--- src/rtl/aes_dec_pkg.sv ---
// Shared types and GF(2^8) helpers for the iterative AES inverse-cipher datapath.
// Byte i of a 128-bit block sits at bits [127-8*i -: 8], with columns stored column-major.
package aes_dec_pkg;

    localparam int KEY_IDX_W = 4;

    typedef enum logic [2:0] {
        S_IDLE,
        S_ADD0,
        S_ROUND,
        S_FINAL,
        S_DONE
    } fsm_t;

    // Source byte for each InvShiftRows output byte: row r is rotated right by r.
    localparam int ISR_SRC [16] = '{0, 13, 10, 7, 4, 1, 14, 11, 8, 5, 2, 15, 12, 9, 6, 3};

    function automatic logic [7:0] xtime(input logic [7:0] b);
        return {b[6:0], 1'b0} ^ (b[7] ? 8'h1b : 8'h00);
    endfunction

    function automatic logic [7:0] mul9(input logic [7:0] b);
        logic [7:0] x8;
        x8 = xtime(xtime(xtime(b)));
        return x8 ^ b;
    endfunction

    function automatic logic [7:0] mulb(input logic [7:0] b);
        logic [7:0] x2;
        logic [7:0] x8;
        x2 = xtime(b);
        x8 = xtime(xtime(x2));
        return x8 ^ x2 ^ b;
    endfunction

    function automatic logic [7:0] muld(input logic [7:0] b);
        logic [7:0] x4;
        logic [7:0] x8;
        x4 = xtime(xtime(b));
        x8 = xtime(x4);
        return x8 ^ x4 ^ b;
    endfunction

    function automatic logic [7:0] mule(input logic [7:0] b);
        logic [7:0] x2;
        logic [7:0] x4;
        logic [7:0] x8;
        x2 = xtime(b);
        x4 = xtime(x2);
        x8 = xtime(x4);
        return x8 ^ x4 ^ x2;
    endfunction

endpackage

--- src/rtl/aes_inv_mix_column.sv ---
// Combinational InvMixColumns on one 32-bit column (row 0 in the top byte).
module aes_inv_mix_column
    import aes_dec_pkg::*;
(
    input  logic [31:0] col,
    output logic [31:0] mixed
);

    logic [7:0] b0;
    logic [7:0] b1;
    logic [7:0] b2;
    logic [7:0] b3;

    assign b0 = col[31:24];
    assign b1 = col[23:16];
    assign b2 = col[15:8];
    assign b3 = col[7:0];

    assign mixed = {
        mule(b0) ^ mulb(b1) ^ muld(b2) ^ mul9(b3),
        mul9(b0) ^ mule(b1) ^ mulb(b2) ^ muld(b3),
        muld(b0) ^ mul9(b1) ^ mule(b2) ^ mulb(b3),
        mulb(b0) ^ muld(b1) ^ mul9(b2) ^ mule(b3)
    };

endmodule

--- src/rtl/aes_inv_round_ctrl.sv ---
// Iterative AES inverse-cipher round controller with external InvSubBytes and key store.
// Define AES_INV_SPLIT_ROUND_EN to register isb_out and spend two cycles per round.
module aes_inv_round_ctrl
    import aes_dec_pkg::*;
#(
    parameter int NUM_ROUNDS = 10
) (
    input  logic                 clk,
    input  logic                 reset,
    input  logic                 in_valid,
    output logic                 in_ready,
    input  logic [127:0]         ct,
    output logic [KEY_IDX_W-1:0] key_idx,
    input  logic [127:0]         round_key,
    output logic [127:0]         isb_in,
    input  logic [127:0]         isb_out,
    output logic                 out_valid,
    input  logic                 out_ready,
    output logic [127:0]         pt,
    output logic                 busy
);

    localparam logic [KEY_IDX_W-1:0] NR_IDX    = KEY_IDX_W'(NUM_ROUNDS);
    localparam logic [KEY_IDX_W-1:0] NR_M1_IDX = KEY_IDX_W'(NUM_ROUNDS - 1);
    localparam logic [KEY_IDX_W-1:0] ONE_IDX   = KEY_IDX_W'(1);

    fsm_t                 fsm_reg;
    fsm_t                 fsm_next;
    logic [KEY_IDX_W-1:0] rnd_reg;
    logic [127:0]         data_reg;
    logic [127:0]         isr_state;
    logic [127:0]         sub_src;
    logic [127:0]         key_added;
    logic [127:0]         mixed;
    logic                 step;

    genvar gi;

`ifdef AES_INV_SPLIT_ROUND_EN
    // Phase A captures isb_out; phase B (step) commits the round from the captured copy.
    logic         phase_reg;
    logic [127:0] sub_reg;

    assign step    = phase_reg;
    assign sub_src = sub_reg;

    always_ff @(posedge clk) begin
        if (reset) begin
            phase_reg <= 1'b0;
            sub_reg   <= '0;
        end else if (fsm_reg == S_ROUND || fsm_reg == S_FINAL) begin
            phase_reg <= ~phase_reg;
            if (!phase_reg) begin
                sub_reg <= isb_out;
            end
        end else begin
            phase_reg <= 1'b0;
        end
    end
`else
    assign step    = 1'b1;
    assign sub_src = isb_out;
`endif

    generate
        for (gi = 0; gi < 16; gi++) begin : g_isr
            assign isr_state[127-8*gi -: 8] = data_reg[127-8*ISR_SRC[gi] -: 8];
        end
        for (gi = 0; gi < 4; gi++) begin : g_mix
            aes_inv_mix_column u_mix (
                .col   (key_added[127-32*gi -: 32]),
                .mixed (mixed[127-32*gi -: 32])
            );
        end
    endgenerate

    assign key_added = sub_src ^ round_key;
    assign isb_in    = isr_state;
    assign pt        = data_reg;

    always_ff @(posedge clk) begin
        if (reset) begin
            fsm_reg <= S_IDLE;
        end else begin
            fsm_reg <= fsm_next;
        end
    end

    always_comb begin
        fsm_next = fsm_reg;
        case (fsm_reg)
            S_IDLE:  if (in_valid) fsm_next = S_ADD0;
            S_ADD0:  fsm_next = S_ROUND;
            S_ROUND: if (step && rnd_reg == ONE_IDX) fsm_next = S_FINAL;
            S_FINAL: if (step) fsm_next = S_DONE;
            S_DONE:  if (out_ready) fsm_next = S_IDLE;
            default: fsm_next = S_IDLE;
        endcase
    end

    always_comb begin
        in_ready  = 1'b0;
        out_valid = 1'b0;
        busy      = 1'b1;
        key_idx   = NR_IDX;
        case (fsm_reg)
            S_IDLE: begin
                in_ready = 1'b1;
                busy     = 1'b0;
            end
            S_ROUND: key_idx = rnd_reg;
            S_FINAL: key_idx = '0;
            S_DONE:  out_valid = 1'b1;
            default: ;
        endcase
    end

    always_ff @(posedge clk) begin
        if (reset) begin
            rnd_reg  <= NR_IDX;
            data_reg <= '0;
        end else begin
            case (fsm_reg)
                S_IDLE: begin
                    if (in_valid) begin
                        data_reg <= ct;
                        rnd_reg  <= NR_IDX;
                    end
                end
                S_ADD0: begin
                    data_reg <= data_reg ^ round_key;
                    rnd_reg  <= NR_M1_IDX;
                end
                S_ROUND: begin
                    if (step) begin
                        data_reg <= mixed;
                        rnd_reg  <= rnd_reg - ONE_IDX;
                    end
                end
                S_FINAL: begin
                    if (step) begin
                        data_reg <= key_added;
                    end
                end
                default: ;
            endcase
        end
    end

endmodule
--- config.mk ---
export PLATFORM = asap7
export DESIGN_NAME = aes_inv_round_ctrl
export DESIGN_NICKNAME = d
export VERILOG_FILES = /design/src/rtl/aes_dec_pkg.sv /design/src/rtl/aes_inv_mix_column.sv /design/src/rtl/aes_inv_round_ctrl.sv
export SDC_FILE = /design/constraint.sdc
export NUM_CORES = 1
export LEC_CHECK = 0
export BUFFER_PORTS_ARGS = -buffer_cell BUFx2_ASAP7_75t_R
export CORE_MARGIN = 1
export CORE_UTILIZATION = 51
export CORNER = WC
export CTS_CLUSTER_DIAMETER = 30
export DETAILED_ROUTE_END_ITERATION = 8
export GPL_ROUTABILITY_DRIVEN = 0
export PLACE_DENSITY = 0.89
export SYNTH_ARGS = -nofsm -noshare
export SYNTH_HDL_FRONTEND = slang
export SYNTH_SLANG_ARGS = --single-unit
--- constraint.sdc ---
# times in ps, capacitances in fF
create_clock -name clk -period 480 [get_ports clk]
set_input_delay 48 -clock clk [delete_from_list [all_inputs] [get_ports clk]]
set_output_delay 48 -clock clk [all_outputs]
set_load 1 [all_outputs]
# Word level (Yosys, flattened, before mapping)
# Index checks and enable logic that the tools add are counted.
totals:
  regBits: 135
  input_bits: 388
  out_inout_bits: 263
  word_cells: 272
op_classes:
  addsub: 1
  n_eq_ne: 8
  muxes: 60
  bitwise_logic: 194
  reduce_logical: 6
ops:
  columns: ["op", "count"]
  rows:
  - ["bitwise XOR 8 bit", 189]
  - ["one-hot mux 128 bit (4 select lines)", 1]
  - ["bitwise XOR 128 bit", 2]
  - ["2-to-1 mux 5 bit", 48]
  - ["2-to-1 mux 128 bit", 1]
  - ["bitwise XOR 8 x 5 -> 8 bit", 3]
  - ["one-hot mux 3 bit (5 select lines)", 1]
  - ["one-hot mux 4 bit (3 select lines)", 1]
  - ["2-to-1 mux 3 bit", 3]
  - ["one-hot mux 4 bit (2 select lines)", 1]
  - ["== test 3 x 2 -> 1 bit (second input constant)", 2]
  - ["inequality test 2 bit (second input constant)", 3]
  - ["== test 4 x 1 -> 1 bit (second input constant)", 1]
  - ["2-to-1 mux 4 bit", 1]
  - ["AND reduction 2 bit", 2]
  - ["nonzero test 4 bit", 1]
  - ["subtractor 4 x 1 -> 4 bit (second input constant)", 1]
  - ["== test 3 x 1 -> 1 bit (second input constant)", 1]
  - ["== test 3 bit (second input constant)", 1]
  - ["zero test 3 bit", 1]
  - ["2-to-1 mux 1 bit", 3]
  - ["AND reduction 3 bit", 1]
  - ["nonzero test 3 bit", 1]

# Logic depth before layout (Yosys ltp)
# Gate-level depths: netlist of the first run.
depth:
  word_depth: 13
  mapped_depth: 10
  depth_no_buf: 9

# By module
# A second synthesis of the first run with hierarchy kept.
hier_totals:
  hier_cells: 2231
  hier_area_um2: 330.820
modules_own_cells:
  columns: ["mod", "n_inst", "cells_each", "area_each_um2"]
  rows:
  - ["aes_inv_round_ctrl", 1, 1331, 185.137]
  - ["aes_inv_mix_column", 4, 225, 36.421]

# Least setup slack after synthesis of the first run
# OpenSTA, ideal clock, no wires.
synth_timing:
  path_type: "input to register"
  startpoint: "in isb_out[102]"
  endpoint: "reg data_reg[100], in the netlist pt[100]"
  arrival_time_ps: 520.6
  setup_slack_ps: -48.6
  path_stages: 10
  path_cell_list: "XNOR2x2 > XOR2x2 > XNOR2x1 > XNOR2x1 > XNOR2x1 > XNOR2x2 > XNOR2x1 > AO221x1 > OA211x2 > BUFx6f"
synth_via:
  elab_chain_cells: 9
synth_rtl:
  columns: ["item", "line", "rtl"]
  rows:
  - ["from (decl)", "aes_inv_round_ctrl.sv:16", "input logic [127:0] isb_out,"]
  - ["bitwise XOR 128 bit (*)", "aes_inv_round_ctrl.sv:77", "assign key_added = sub_src ^ round_key;"]
  - ["bitwise XOR 8 bit (*)", "aes_dec_pkg.sv:19", "return {b[6:0], 1'b0} ^ (b[7] ? 8'h1b : 8'h00);"]
  - ["2-to-1 mux 5 bit (*)", "aes_dec_pkg.sv:19", null]
  - ["bitwise XOR 8 bit (*)", "aes_dec_pkg.sv:19", null]
  - ["bitwise XOR 8 bit", "aes_dec_pkg.sv:19", null]
  - ["bitwise XOR 8 bit (*) (2 in a row)", "aes_dec_pkg.sv:51", "return x8 ^ x4 ^ x2;"]
  - ["bitwise XOR 8 bit (*)", "aes_inv_mix_column.sv:23", "mulb(b0) ^ muld(b1) ^ mul9(b2) ^ mule(b3)"]
  - ["one-hot mux 128 bit (4 select lines) (*)", "aes_inv_round_ctrl.sv:123", "case (fsm_reg)"]
  - ["to (signal assigned)", "aes_inv_round_ctrl.sv:126", "data_reg <= ct;"]
  - ["to (signal assigned)", "aes_inv_round_ctrl.sv:131", "data_reg <= data_reg ^ round_key;"]
  - ["to (signal assigned)", "aes_inv_round_ctrl.sv:136", "data_reg <= mixed;"]
  - ["to (decl)", "aes_inv_round_ctrl.sv:30", "logic [127:0] data_reg;"]
# Every way passes the cells marked *; elsewhere a longest branch is shown, timed or not.
# A chain may end at the register's enable or synchronous reset.

# Worst setup path after layout of the first run
layout_timing:
  startpoint: "reg fsm_reg[0]"
  endpoint: "reg data_reg[126], in the netlist pt[126]"
layout_via:
  elab_chain_cells: 3
  word_cells_on_any_way: 8
  classes_between: "eq/ne (4); mux (1); reduce/logical (3)"
layout_rtl:
  columns: ["item", "line", "rtl"]
  rows:
  - ["from (decl)", "aes_inv_round_ctrl.sv:27", "fsm_t fsm_reg;"]
  - ["from (signal assigned)", "aes_inv_round_ctrl.sv:85", "fsm_reg <= fsm_next;"]
  - ["== test 3 x 2 -> 1 bit (tied with other cells)", "aes_inv_round_ctrl.sv:123", null]
  - ["nonzero test 4 bit (no source line) or inequality test 2 bit (tied branches)", null, null]
  - ["AND reduction 2 bit (no source line)", null, null]
# Several ways; a longest one is shown, not always the timed one.

==> results.sh, run 1 <==
export IMPL_status="finished, violations left"
export IMPL_violations="negative setup slack"
export IMPL_finalMaxSlewViolations=0
export IMPL_ys_seq_area_frac=0.123
export IMPL_fin_util=0.662
export IMPL_fin_nets=3738
export IMPL_diodes=0
export IMPL_critPathLaunchType="flop"
export IMPL_syn_area_per_cell_um2=0.135
export IMPL_yosys_area_share_simple=0.0275
export IMPL_start_util=0.515
export IMPL_layout_commonest_cell="BUFx2"
export IMPL_gr_usage_all_layers=0.168
export IMPL_p_clk_frac=0.105
export IMPL_worstSkewPairLatency_ps=122
export IMPL_crit_path_end_kind="flop"
export IMPL_finalHoldViolations=0
export IMPL_power_leakage_nw=4770
export IMPL_cts_num_sinks=135
export IMPL_multiInputGateArea_um2=248
export IMPL_vias=27100
export IMPL_avgViaCountPerCell=7.63
export IMPL_synth_comb_area_leader="XOR/XNOR gates"
export IMPL_setup_viol=59
export IMPL_timing_fmax_mhz=2010
export IMPL_cell_internal_pwr_mw=2.22
export IMPL_syn2layout_area_growth_pct=28.4
export IMPL_grt_pass1_vias=24900
export IMPL_postLayoutCellArea_um2=411
export IMPL_path_max_fanout=6
export IMPL_async_reset_ff_frac=0
export IMPL_cts_tree="done"
export IMPL_drive_above_1_share=0.729
export IMPL_synth_compound_area_frac=0.207
export IMPL_skew_ps=10.8
export IMPL_fin_cells=3547
export IMPL_layout_setup_ws_ps=-17.2
export IMPL_synthXorXnorAreaFrac=0.540
export IMPL_coreArea_um2=621
export IMPL_synth_fa_ha_area_frac=0
export IMPL_grt_pass1_wl_um=14900
export IMPL_post_place_cells=3456
export IMPL_power_total_mw=3.46
export IMPL_synth_fp_nets=2751
export IMPL_swShare=0.357
export IMPL_cts_buffers=17
export IMPL_num_rows=92
export IMPL_syn_inst=2363
export IMPL_root_buffer="BUFx8"
export IMPL_maxCapViolations=0
export IMPL_drtIter0Drc=728
export IMPL_p_sw_mw=1.23
export IMPL_die_w_um=27.0
export IMPL_worstMarginPinSlew_ps=246
export IMPL_wl_m2_um=3310
export IMPL_ys_ff_latch=135
export IMPL_synth_area_um2=320
export IMPL_dr_wl_m3_um=5290
export IMPL_die_area_um2=731
export IMPL_min_period_ps=497
export IMPL_largest_register_ffs=128
export IMPL_chipHeight_um=27.0
export IMPL_max_slew_margin_rel=0.232
export IMPL_path_class="reg -> reg"
export IMPL_synth_warnings=1
export IMPL_nFillCells=2540
export IMPL_cts_htree_levels=4
export IMPL_rsz0062_at_grt="yes"
export IMPL_final_cell_mix="BUFx2, XNOR2x2, INVx1"
export IMPL_seqPwrFrac=0.104
export IMPL_dpl_instance_area_um2=395
export IMPL_grt_ovfl_total=0
export IMPL_synth_flop_cell="DFFHQNx1"
export IMPL_avgRoutedWirePerCell_um=3.06
export IMPL_grt_max_degree=57
export IMPL_regArea_um2=39.4
export IMPL_min_period_over_period=1.04
export IMPL_yosysUniqueCellTypes=29
export IMPL_wirelength_um=10900
export IMPL_powerDensity_nw_per_um2=8410
export IMPL_hp_class="in -> reg"
export IMPL_antenna_left=0
export IMPL_wl_m4_um=1660
export IMPL_irDropWorstVdd_v=0.00394
export IMPL_num_io_pins=651
export IMPL_route_detailed_drc=0
export IMPL_p_comb_frac=0.791
export IMPL_cp_arrival_ps=581
export IMPL_cp_required_ps=564
export IMPL_first_pass_iters=4
export IMPL_cts_max_path_buffers=2
export IMPL_clkSlewWorstSetupHoldPaths_ps=20
export IMPL_io_buffer_count=650
export IMPL_post_dp_hpwl_um=8650
cell families (layout without fill, tap and decap cells):
family	after synthesis	count (layout)
simple gates	100	100
flops	135	135
xor+xnor	1065	1065
compound gates	520	520
buf+inv	543	1543
what timing repair did:
action,4_1_cts,5_1_grt
pin swaps,1,8
gates resized for setup,21,77
cloned,1,11
hold buffers,16,1
setup buffers,6,25
setup endpoints to repair,14,95
endpoints found under the hold margin,11,1
worst max-delay path, stage by stage (launching register included):
cell	delay, ps
DFFHQNx3	123
BUFx12f	39
BUFx6f	25
OR3x2	76
BUFx6f	38
BUFx12f	26
OA222x2	50
OA211x2	57
AOI211x1	22
path summary, 6_finish.rpt:
check	from	endpoint	slack (ps)	depth (start not counted)
min reg2reg	pt[76]	pt[76]	90	1
max reg2reg	fsm_reg[0]	pt[126]	-17	8
min	ct[120]	pt[120]	10	4
max	fsm_reg[0]	pt[126]	-17	8
cell usage after synthesis (3+ instances only):
| library cell | instances | area [um^2] |
|---|---|---|
| AND2x2 | 15 | 1.31 |
| OAI21x1 | 50 | 5.83 |
| AOI211x1 | 33 | 5.77 |
| AOI22x1 | 17 | 2.48 |
| NOR2x1 | 11 | 0.962 |
| AO222x2 | 11 | 1.92 |
| OA211x2 | 105 | 12.2 |
| AOI21x1 | 5 | 0.583 |
| INVx1 | 252 | 11.0 |
| XNOR2x1 | 121 | 21.2 |
| BUFx3 | 9 | 0.787 |
| OR2x2 | 11 | 0.962 |
| AND3x1 | 20 | 1.75 |
| AO21x1 | 96 | 8.40 |
| OA222x2 | 32 | 5.60 |
| BUFx2 | 274 | 20.0 |
| OR3x1 | 18 | 1.57 |
| BUFx6f | 8 | 1.17 |
| AO32x1 | 3 | 0.350 |
| XOR2x2 | 177 | 28.4 |
| XNOR2x2 | 766 | 123 |
| NAND2x1 | 23 | 2.01 |
| AO221x1 | 124 | 18.1 |
| OA21x2 | 34 | 3.47 |
| DFFHQNx1 | 135 | 39.4 |
| OAI22x1 | 10 | 1.46 |
final cells by class:
cell class,instances,share of cell area
Clock buffer,28,0.0161
Clock inverter,4,0.000852
Inverter,252,0.0270
Multi-Input combinational cell,1685,0.604
Sequential cell,135,0.0959
Tap cell,184,0.0131
Timing Repair Buffer,1259,0.243
per-layer routing:
layer,global-route usage,share of wire,vias to the layer above
M1,-,-,9458
M2,0.345,0.30,14400
M3,0.349,0.49,2621
M4,0.0642,0.15,534
M5,0.0576,0.055,9
M6,0,0.000092,2
M7,0,0.000092,-
power groups by stage:
stage / combinational (mW) / sequential [mW] / clock (mW)
2_1_floorplan: 2.15 / 0.359 / 0
3_5_place_dp: 2.67 / 0.365 / 0
5_1_grt: 2.80 / 0.361 / 0.372
6_report: 2.74 / 0.359 / 0.362
3_3_place_gp: 2.63 / 0.365 / 0
4_1_cts: 2.69 / 0.359 / 0.361
through the flow:
step | hold WS [ps] | TNS [ps] | setup WS, ps
2_1_floorplan | 60.8 | -1002 | -46.7
3_3_place_gp | 87.6 | -4465 | -60.4
3_5_place_dp | 87.7 | -5110 | -66.3
4_1_cts | 1.54 | -120 | -12.7
5_1_grt | 1.87 | -1475 | -30.1
6_report | 9.95 | -531 | -17.2
Power figures use the tool's default switching activity.
==> run 2, diff against run 1 <==
--- a/config.mk
+++ b/config.mk
@@ -9,6 +9,7 @@
 export CORE_MARGIN = 1
 export CORE_UTILIZATION = 51
 export CORNER = WC
+export CTS_BUF_LIST = BUFx4_ASAP7_75t_R BUFx8_ASAP7_75t_R
 export CTS_CLUSTER_DIAMETER = 30
 export DETAILED_ROUTE_END_ITERATION = 8
 export GPL_ROUTABILITY_DRIVEN = 0
==> results.sh, run 2 (same netlist as run 1, synthesis figures left out) <==
export IMPL_final_cell_mix="BUFx2, XNOR2x2, INVx1"
export IMPL_die_w_um=27.0
export IMPL_min_period_ps=492
export IMPL_path_class="reg -> reg"
export IMPL_cts_htree_levels=4
export IMPL_die_area_um2=731
export IMPL_path_max_fanout=24
export IMPL_diodes=0
export IMPL_avgViaCountPerCell=7.65
export IMPL_hp_class="in -> reg"
export IMPL_swShare=0.362
export IMPL_violations="negative setup slack"
export IMPL_cts_num_sinks=135
export IMPL_cp_required_ps=545
export IMPL_skew_ps=5.34
export IMPL_fin_cells=3522
export IMPL_start_util=0.515
export IMPL_worstSkewPairLatency_ps=98
export IMPL_grt_pass1_vias=24900
export IMPL_cts_buffers=17
export IMPL_grt_ovfl_total=0
export IMPL_cell_internal_pwr_mw=2.12
export IMPL_fin_util=0.651
export IMPL_drtIter0Drc=668
export IMPL_seqPwrFrac=0.107
export IMPL_post_dp_hpwl_um=8650
export IMPL_root_buffer="BUFx8"
export IMPL_tns_ps=-80.6
export IMPL_irDropWorstVdd_v=0.00360
export IMPL_syn2layout_area_growth_pct=26.4
export IMPL_cp_arrival_ps=557
export IMPL_p_clk_frac=0.076
export IMPL_finalHoldViolations=0
export IMPL_status="finished, violations left"
export IMPL_first_pass_iters=5
export IMPL_chipHeight_um=27.0
export IMPL_critical_path_cell_chain="BUFx6f > BUFx12f > OR3x2 > BUFx12f > OA222x2 > OA211x2 > AOI211x1"
export IMPL_layout_commonest_cell="BUFx2"
export IMPL_grt_max_degree=57
export IMPL_nFillCells=2589
export IMPL_maxCapViolations=0
export IMPL_rsz0062_at_grt="yes"
export IMPL_post_place_cells=3456
export IMPL_crit_path_end_kind="flop"
export IMPL_finalMaxSlewViolations=0
export IMPL_power_leakage_nw=4570
export IMPL_dpl_instance_area_um2=395
export IMPL_critPathLaunchType="flop"
export IMPL_clkSlewWorstSetupHoldPaths_ps=25
export IMPL_num_rows=92
export IMPL_setup_viol=18
export IMPL_powerDensity_nw_per_um2=8240
export IMPL_timing_fmax_mhz=2030
export IMPL_avgRoutedWirePerCell_um=3.02
export IMPL_grt_pass1_wl_um=14700
export IMPL_coreArea_um2=621
export IMPL_io_buffer_count=650
export IMPL_hold_ws_ps=10.1
export IMPL_worstMarginPinSlew_ps=288
export IMPL_largest_register_ffs=128
export IMPL_layout_setup_ws_ps=-11.8
export IMPL_cts_max_path_buffers=2
export IMPL_fin_nets=3713
export IMPL_num_io_pins=651
export IMPL_drive_above_1_share=0.727
export IMPL_route_detailed_drc=0
export IMPL_cts_tree="done"
export IMPL_p_comb_frac=0.817
export IMPL_slowest_delay_ps=123
export IMPL_postLayoutCellArea_um2=404
export IMPL_wirelength_um=10600
export IMPL_cp_slowest_cell="DFFHQNx3"
export IMPL_cpMostUsedCell="BUFx12f"
export IMPL_p_sw_mw=1.21
export IMPL_max_slew_margin_rel=0.101
export IMPL_antenna_left=0
export IMPL_gr_usage_all_layers=0.166
export IMPL_min_period_over_period=1.02
export IMPL_vias=27000
==> run 2: path summary, 6_finish.rpt <==
kind / slack [ps] / to / cells after the start / start
worst max-delay path: -12 / pt[27] / 7 / fsm_reg[0]
worst min-delay path: 10 / pt[8] / 4 / ct[8]
worst max register to register: -12 / pt[27] / 7 / fsm_reg[0]
worst min register to register: 90 / pt[76] / 1 / pt[76]
==> run 2: power by group through the flow <==
stage                     clock network [mW]  logic [mW]  registers (mW)
after floorplan                            0        2.15           0.359
after global placement                     0        2.63           0.365
after detailed placement                   0        2.67           0.365
after CTS                              0.253        2.69           0.357
after global routing                   0.262        2.79           0.360
final                                  0.253        2.72           0.358
==> run 2: critical path: cells and delay by family, from the launching register on <==
kind            cells  cell delay [ps]
buf+inv             3              109
compound gates      3              135
flops               1              123
simple gates        1               76
==> run 2: timing repair <==
action | 4_1_cts | 5_1_grt
pin swaps | 0 | 11
endpoints found under the setup margin | 10 | 77
gates cloned | 0 | 5
resized for setup | 9 | 39
hold endpoints to repair | 6 | 1
setup buffers | 5 | 17
hold buffers | 6 | 1
==> run 2: layer usage <==
| layer | vias to the layer above | global-route usage | routed length [um] |
|---|---|---|---|
| M1 | 9410 | - | - |
| M5 | 10 | 0.0577 | 586 |
| M2 | 14100 | 0.343 | 3200 |
| M4 | 556 | 0.0628 | 1690 |
| M7 | - | 0 | 0 |
| M3 | 2828 | 0.344 | 5150 |
| M6 | 0 | 0 | 10 |
==> run 2: per-stage QoR <==
step           setup slack (ps)  power [mW]
6_report                  -11.8        3.33
5_1_grt                   -20.4        3.42
4_1_cts                   -12.7        3.30
3_5_place_dp              -66.3        3.04
3_3_place_gp              -60.4        3.00
2_1_floorplan             -46.7        2.51
==> run 2: layout make-up <==
class | instances | area (um^2) | share of cell area
tap | 184 | 5.37 | 0.0133
timing repair buffer | 1234 | 96.0 | 0.237
sequential | 135 | 39.4 | 0.0974
clock inverter | 6 | 0.467 | 0.00115
multi-input combinational | 1685 | 248 | 0.613
inverter | 252 | 11.1 | 0.0274
clock buffer | 26 | 4.33 | 0.0107
==> run 3, diff against run 2 <==
--- a/config.mk
+++ b/config.mk
@@ -5,15 +5,17 @@
 export SDC_FILE = /design/constraint.sdc
 export NUM_CORES = 1
 export LEC_CHECK = 0
-export BUFFER_PORTS_ARGS = -buffer_cell BUFx2_ASAP7_75t_R
 export CORE_MARGIN = 1
-export CORE_UTILIZATION = 51
+export CORE_UTILIZATION = 60
 export CORNER = WC
 export CTS_BUF_LIST = BUFx4_ASAP7_75t_R BUFx8_ASAP7_75t_R
 export CTS_CLUSTER_DIAMETER = 30
 export DETAILED_ROUTE_END_ITERATION = 8
+export DONT_BUFFER_PORTS = 1
 export GPL_ROUTABILITY_DRIVEN = 0
 export PLACE_DENSITY = 0.89
 export SYNTH_ARGS = -nofsm -noshare
 export SYNTH_HDL_FRONTEND = slang
+export SYNTH_HIERARCHICAL = 1
+export SYNTH_MINIMUM_KEEP_SIZE = 0
 export SYNTH_SLANG_ARGS = --single-unit
==> results.sh, run 3 <==
export IMPL_status="finished, violations left"
export IMPL_violations="negative hold slack, negative setup slack"
export IMPL_start_util=0.608
export IMPL_ys_seq_area_frac=0.119
export IMPL_grt_max_degree=86
export IMPL_vias=24100
export IMPL_yosys_area_top_type_share=0.382
export IMPL_wirelength_um=9980
export IMPL_yosysUniqueCellTypes=30
export IMPL_critPathLaunchType="flop"
export IMPL_netlist_top_cells_count="XNOR2x2, BUFx2, XOR2x2, AO32x1, XNOR2x1"
export IMPL_avgRoutedWirePerCell_um=3.70
export IMPL_syn2layout_area_growth_pct=8.65
export IMPL_dpl_instance_area_um2=342
export IMPL_gr_usage_all_layers=0.179
export IMPL_num_rows=86
export IMPL_syn_inst=2231
export IMPL_min_period_ps=497
export IMPL_layout_setup_ws_ps=-16.7
export IMPL_io_buffer_count=0
export IMPL_num_io_pins=651
export IMPL_cp_arrival_ps=575
export IMPL_cts_tree="done"
export IMPL_antenna_left=0
export IMPL_finalMaxSlewViolations=0
export IMPL_worstSkewPairLatency_ps=98
export IMPL_coreArea_um2=544
export IMPL_rrSetupSlack_ps=-17
export IMPL_synth_top_area_cell="XNOR2x2"
export IMPL_skew_ps=6.08
export IMPL_crit_path_end_kind="flop"
export IMPL_root_buffer="BUFx8"
export IMPL_grt_ovfl_total=0
export IMPL_async_reset_ff_frac=0
export IMPL_largest_register_ffs=128
export IMPL_drtIter0Drc=412
export IMPL_die_area_um2=649
export IMPL_timing_fmax_mhz=2010
export IMPL_cts_num_sinks=135
export IMPL_synth_area_um2=331
export IMPL_synth_most_common_cell="XNOR2x2"
export IMPL_power_total_mw=3.69
export IMPL_grt_pass1_vias=22100
export IMPL_die_w_um=25.5
export IMPL_layout_commonest_cell="XNOR2x2"
export IMPL_min_period_over_period=1.03
export IMPL_powerDensity_nw_per_um2=10300
export IMPL_drive_above_1_share=0.678
export IMPL_hp_class="in -> reg"
export IMPL_syn_area_per_cell_um2=0.148
export IMPL_diodes=0
export IMPL_synth_area_leaders="XNOR2x2, DFFHQNx1, XOR2x2"
export IMPL_synth_flop_cell="DFFHQNx1"
export IMPL_max_slew_margin_rel=0.0938
export IMPL_ys_ff_latch=135
export IMPL_route_detailed_drc=0
export IMPL_cp_required_ps=558
export IMPL_synth_fp_nets=2619
export IMPL_path_class="reg -> reg"
export IMPL_maxCapViolations=0
export IMPL_cts_max_path_buffers=2
export IMPL_irDropWorstVdd_v=0.00367
export IMPL_hold_ws_ps=-14.4
export IMPL_cts_buffers=17
export IMPL_avgViaCountPerCell=8.93
export IMPL_clkSlewWorstSetupHoldPaths_ps=29
export IMPL_fin_nets=2903
export IMPL_worstMarginPinSlew_ps=290
export IMPL_finalHoldViolations=6
export IMPL_synth_warnings=36
export IMPL_final_cell_mix="XNOR2x2, BUFx2, XOR2x2"
export IMPL_power_leakage_nw=3700
export IMPL_path_max_fanout=64
export IMPL_first_pass_iters=5
export IMPL_grt_pass1_wl_um=14000
export IMPL_postLayoutCellArea_um2=359
export IMPL_chipHeight_um=25.5
export IMPL_setup_viol=3
export IMPL_post_dp_hpwl_um=7830
export IMPL_cts_htree_levels=4
export IMPL_dpl_worst_slack_ps=-48.1
run 3: cell count changes after synthesis, moves of 93 or more:
cell / delta
OA31x2: +128
AO21x1: -93
AOI21x1: +123
AO221x1: -122
OA211x2: -103
INVx1: -118
AO32x1: +185
run 3: layout make-up:
type / count / area [um^2]
Inverter: 136 / 5.99
Multi-Input combinational cell: 1676 / 260
Sequential cell: 135 / 39.4
Tap cell: 172 / 5.02
Clock inverter: 14 / 2.26
Clock buffer: 18 / 3.15
Fill cell: 2003 / 185
Timing Repair Buffer: 549 / 43.2
run 3: critical path, stage by stage (launching register included):
cell and delay (ps):
DFFHQNx3 139, NAND2x1 47, BUFx6f 53, AO32x1 93, OA31x2 47, BUFx2 27
run 3: kinds of logic (layout without fill, tap and decap cells):
kind of cell / after synthesis / count (layout) / share of synthesized area
simple gates: 22 / 22 / 0.00679
buf+inv: 420 / 717 / 0.0940
compound gates: 530 / 530 / 0.229
flops: 135 / 135 / 0.119
xor+xnor: 1124 / 1124 / 0.551
run 3: routing by layer:
layer / global-route usage / wire (um) / vias to the layer above
M5: 0.0623 / 598 / 6
M4: 0.0749 / 1720 / 678
M3: 0.382 / 4930 / 2937
M6: 0 / 7 / 0
M1: - / - / 7756
M2: 0.353 / 2730 / 12700
M7: 0 / 0 / -
run 3: where the power goes:
part	switching, mW	total, mW	internal [mW]
registers	0.0792	0.450	0.370
logic	1.22	2.99	1.77
clock network	0.132	0.246	0.114
total	1.43	3.69	2.26
run 3: path summary, 6_finish.rpt:
check,startpoint,cells after the start,endpoint
max,fsm_reg[2],5,pt[103]
min,reset,2,pt[30]
min reg2reg,pt[47],2,pt[47]
max reg2reg,fsm_reg[2],5,pt[103]
run 3: metrics by stage:
step | utilization | setup TNS, ps | hold slack, ps | cells
2_1_floorplan | - | -833 | 91.1 | 2231
6_report | 0.661 | -31.4 | -14.4 | 2700
5_1_grt | 0.661 | -13.2 | -20.4 | 2700
4_1_cts | 0.659 | 0 | 0.00712 | 2693
3_5_place_dp | 0.629 | -2866 | 86.2 | 2514
3_3_place_gp | 0.629 | -2055 | 86.9 | 2514
run 3: what timing repair did:
item / CTS / global route
endpoints found under the setup margin: 5 / 24
cloned: 0 / 0
setup buffers: 0 / 3
hold buffers: 147 / 4
hold endpoints to repair: 134 / 9
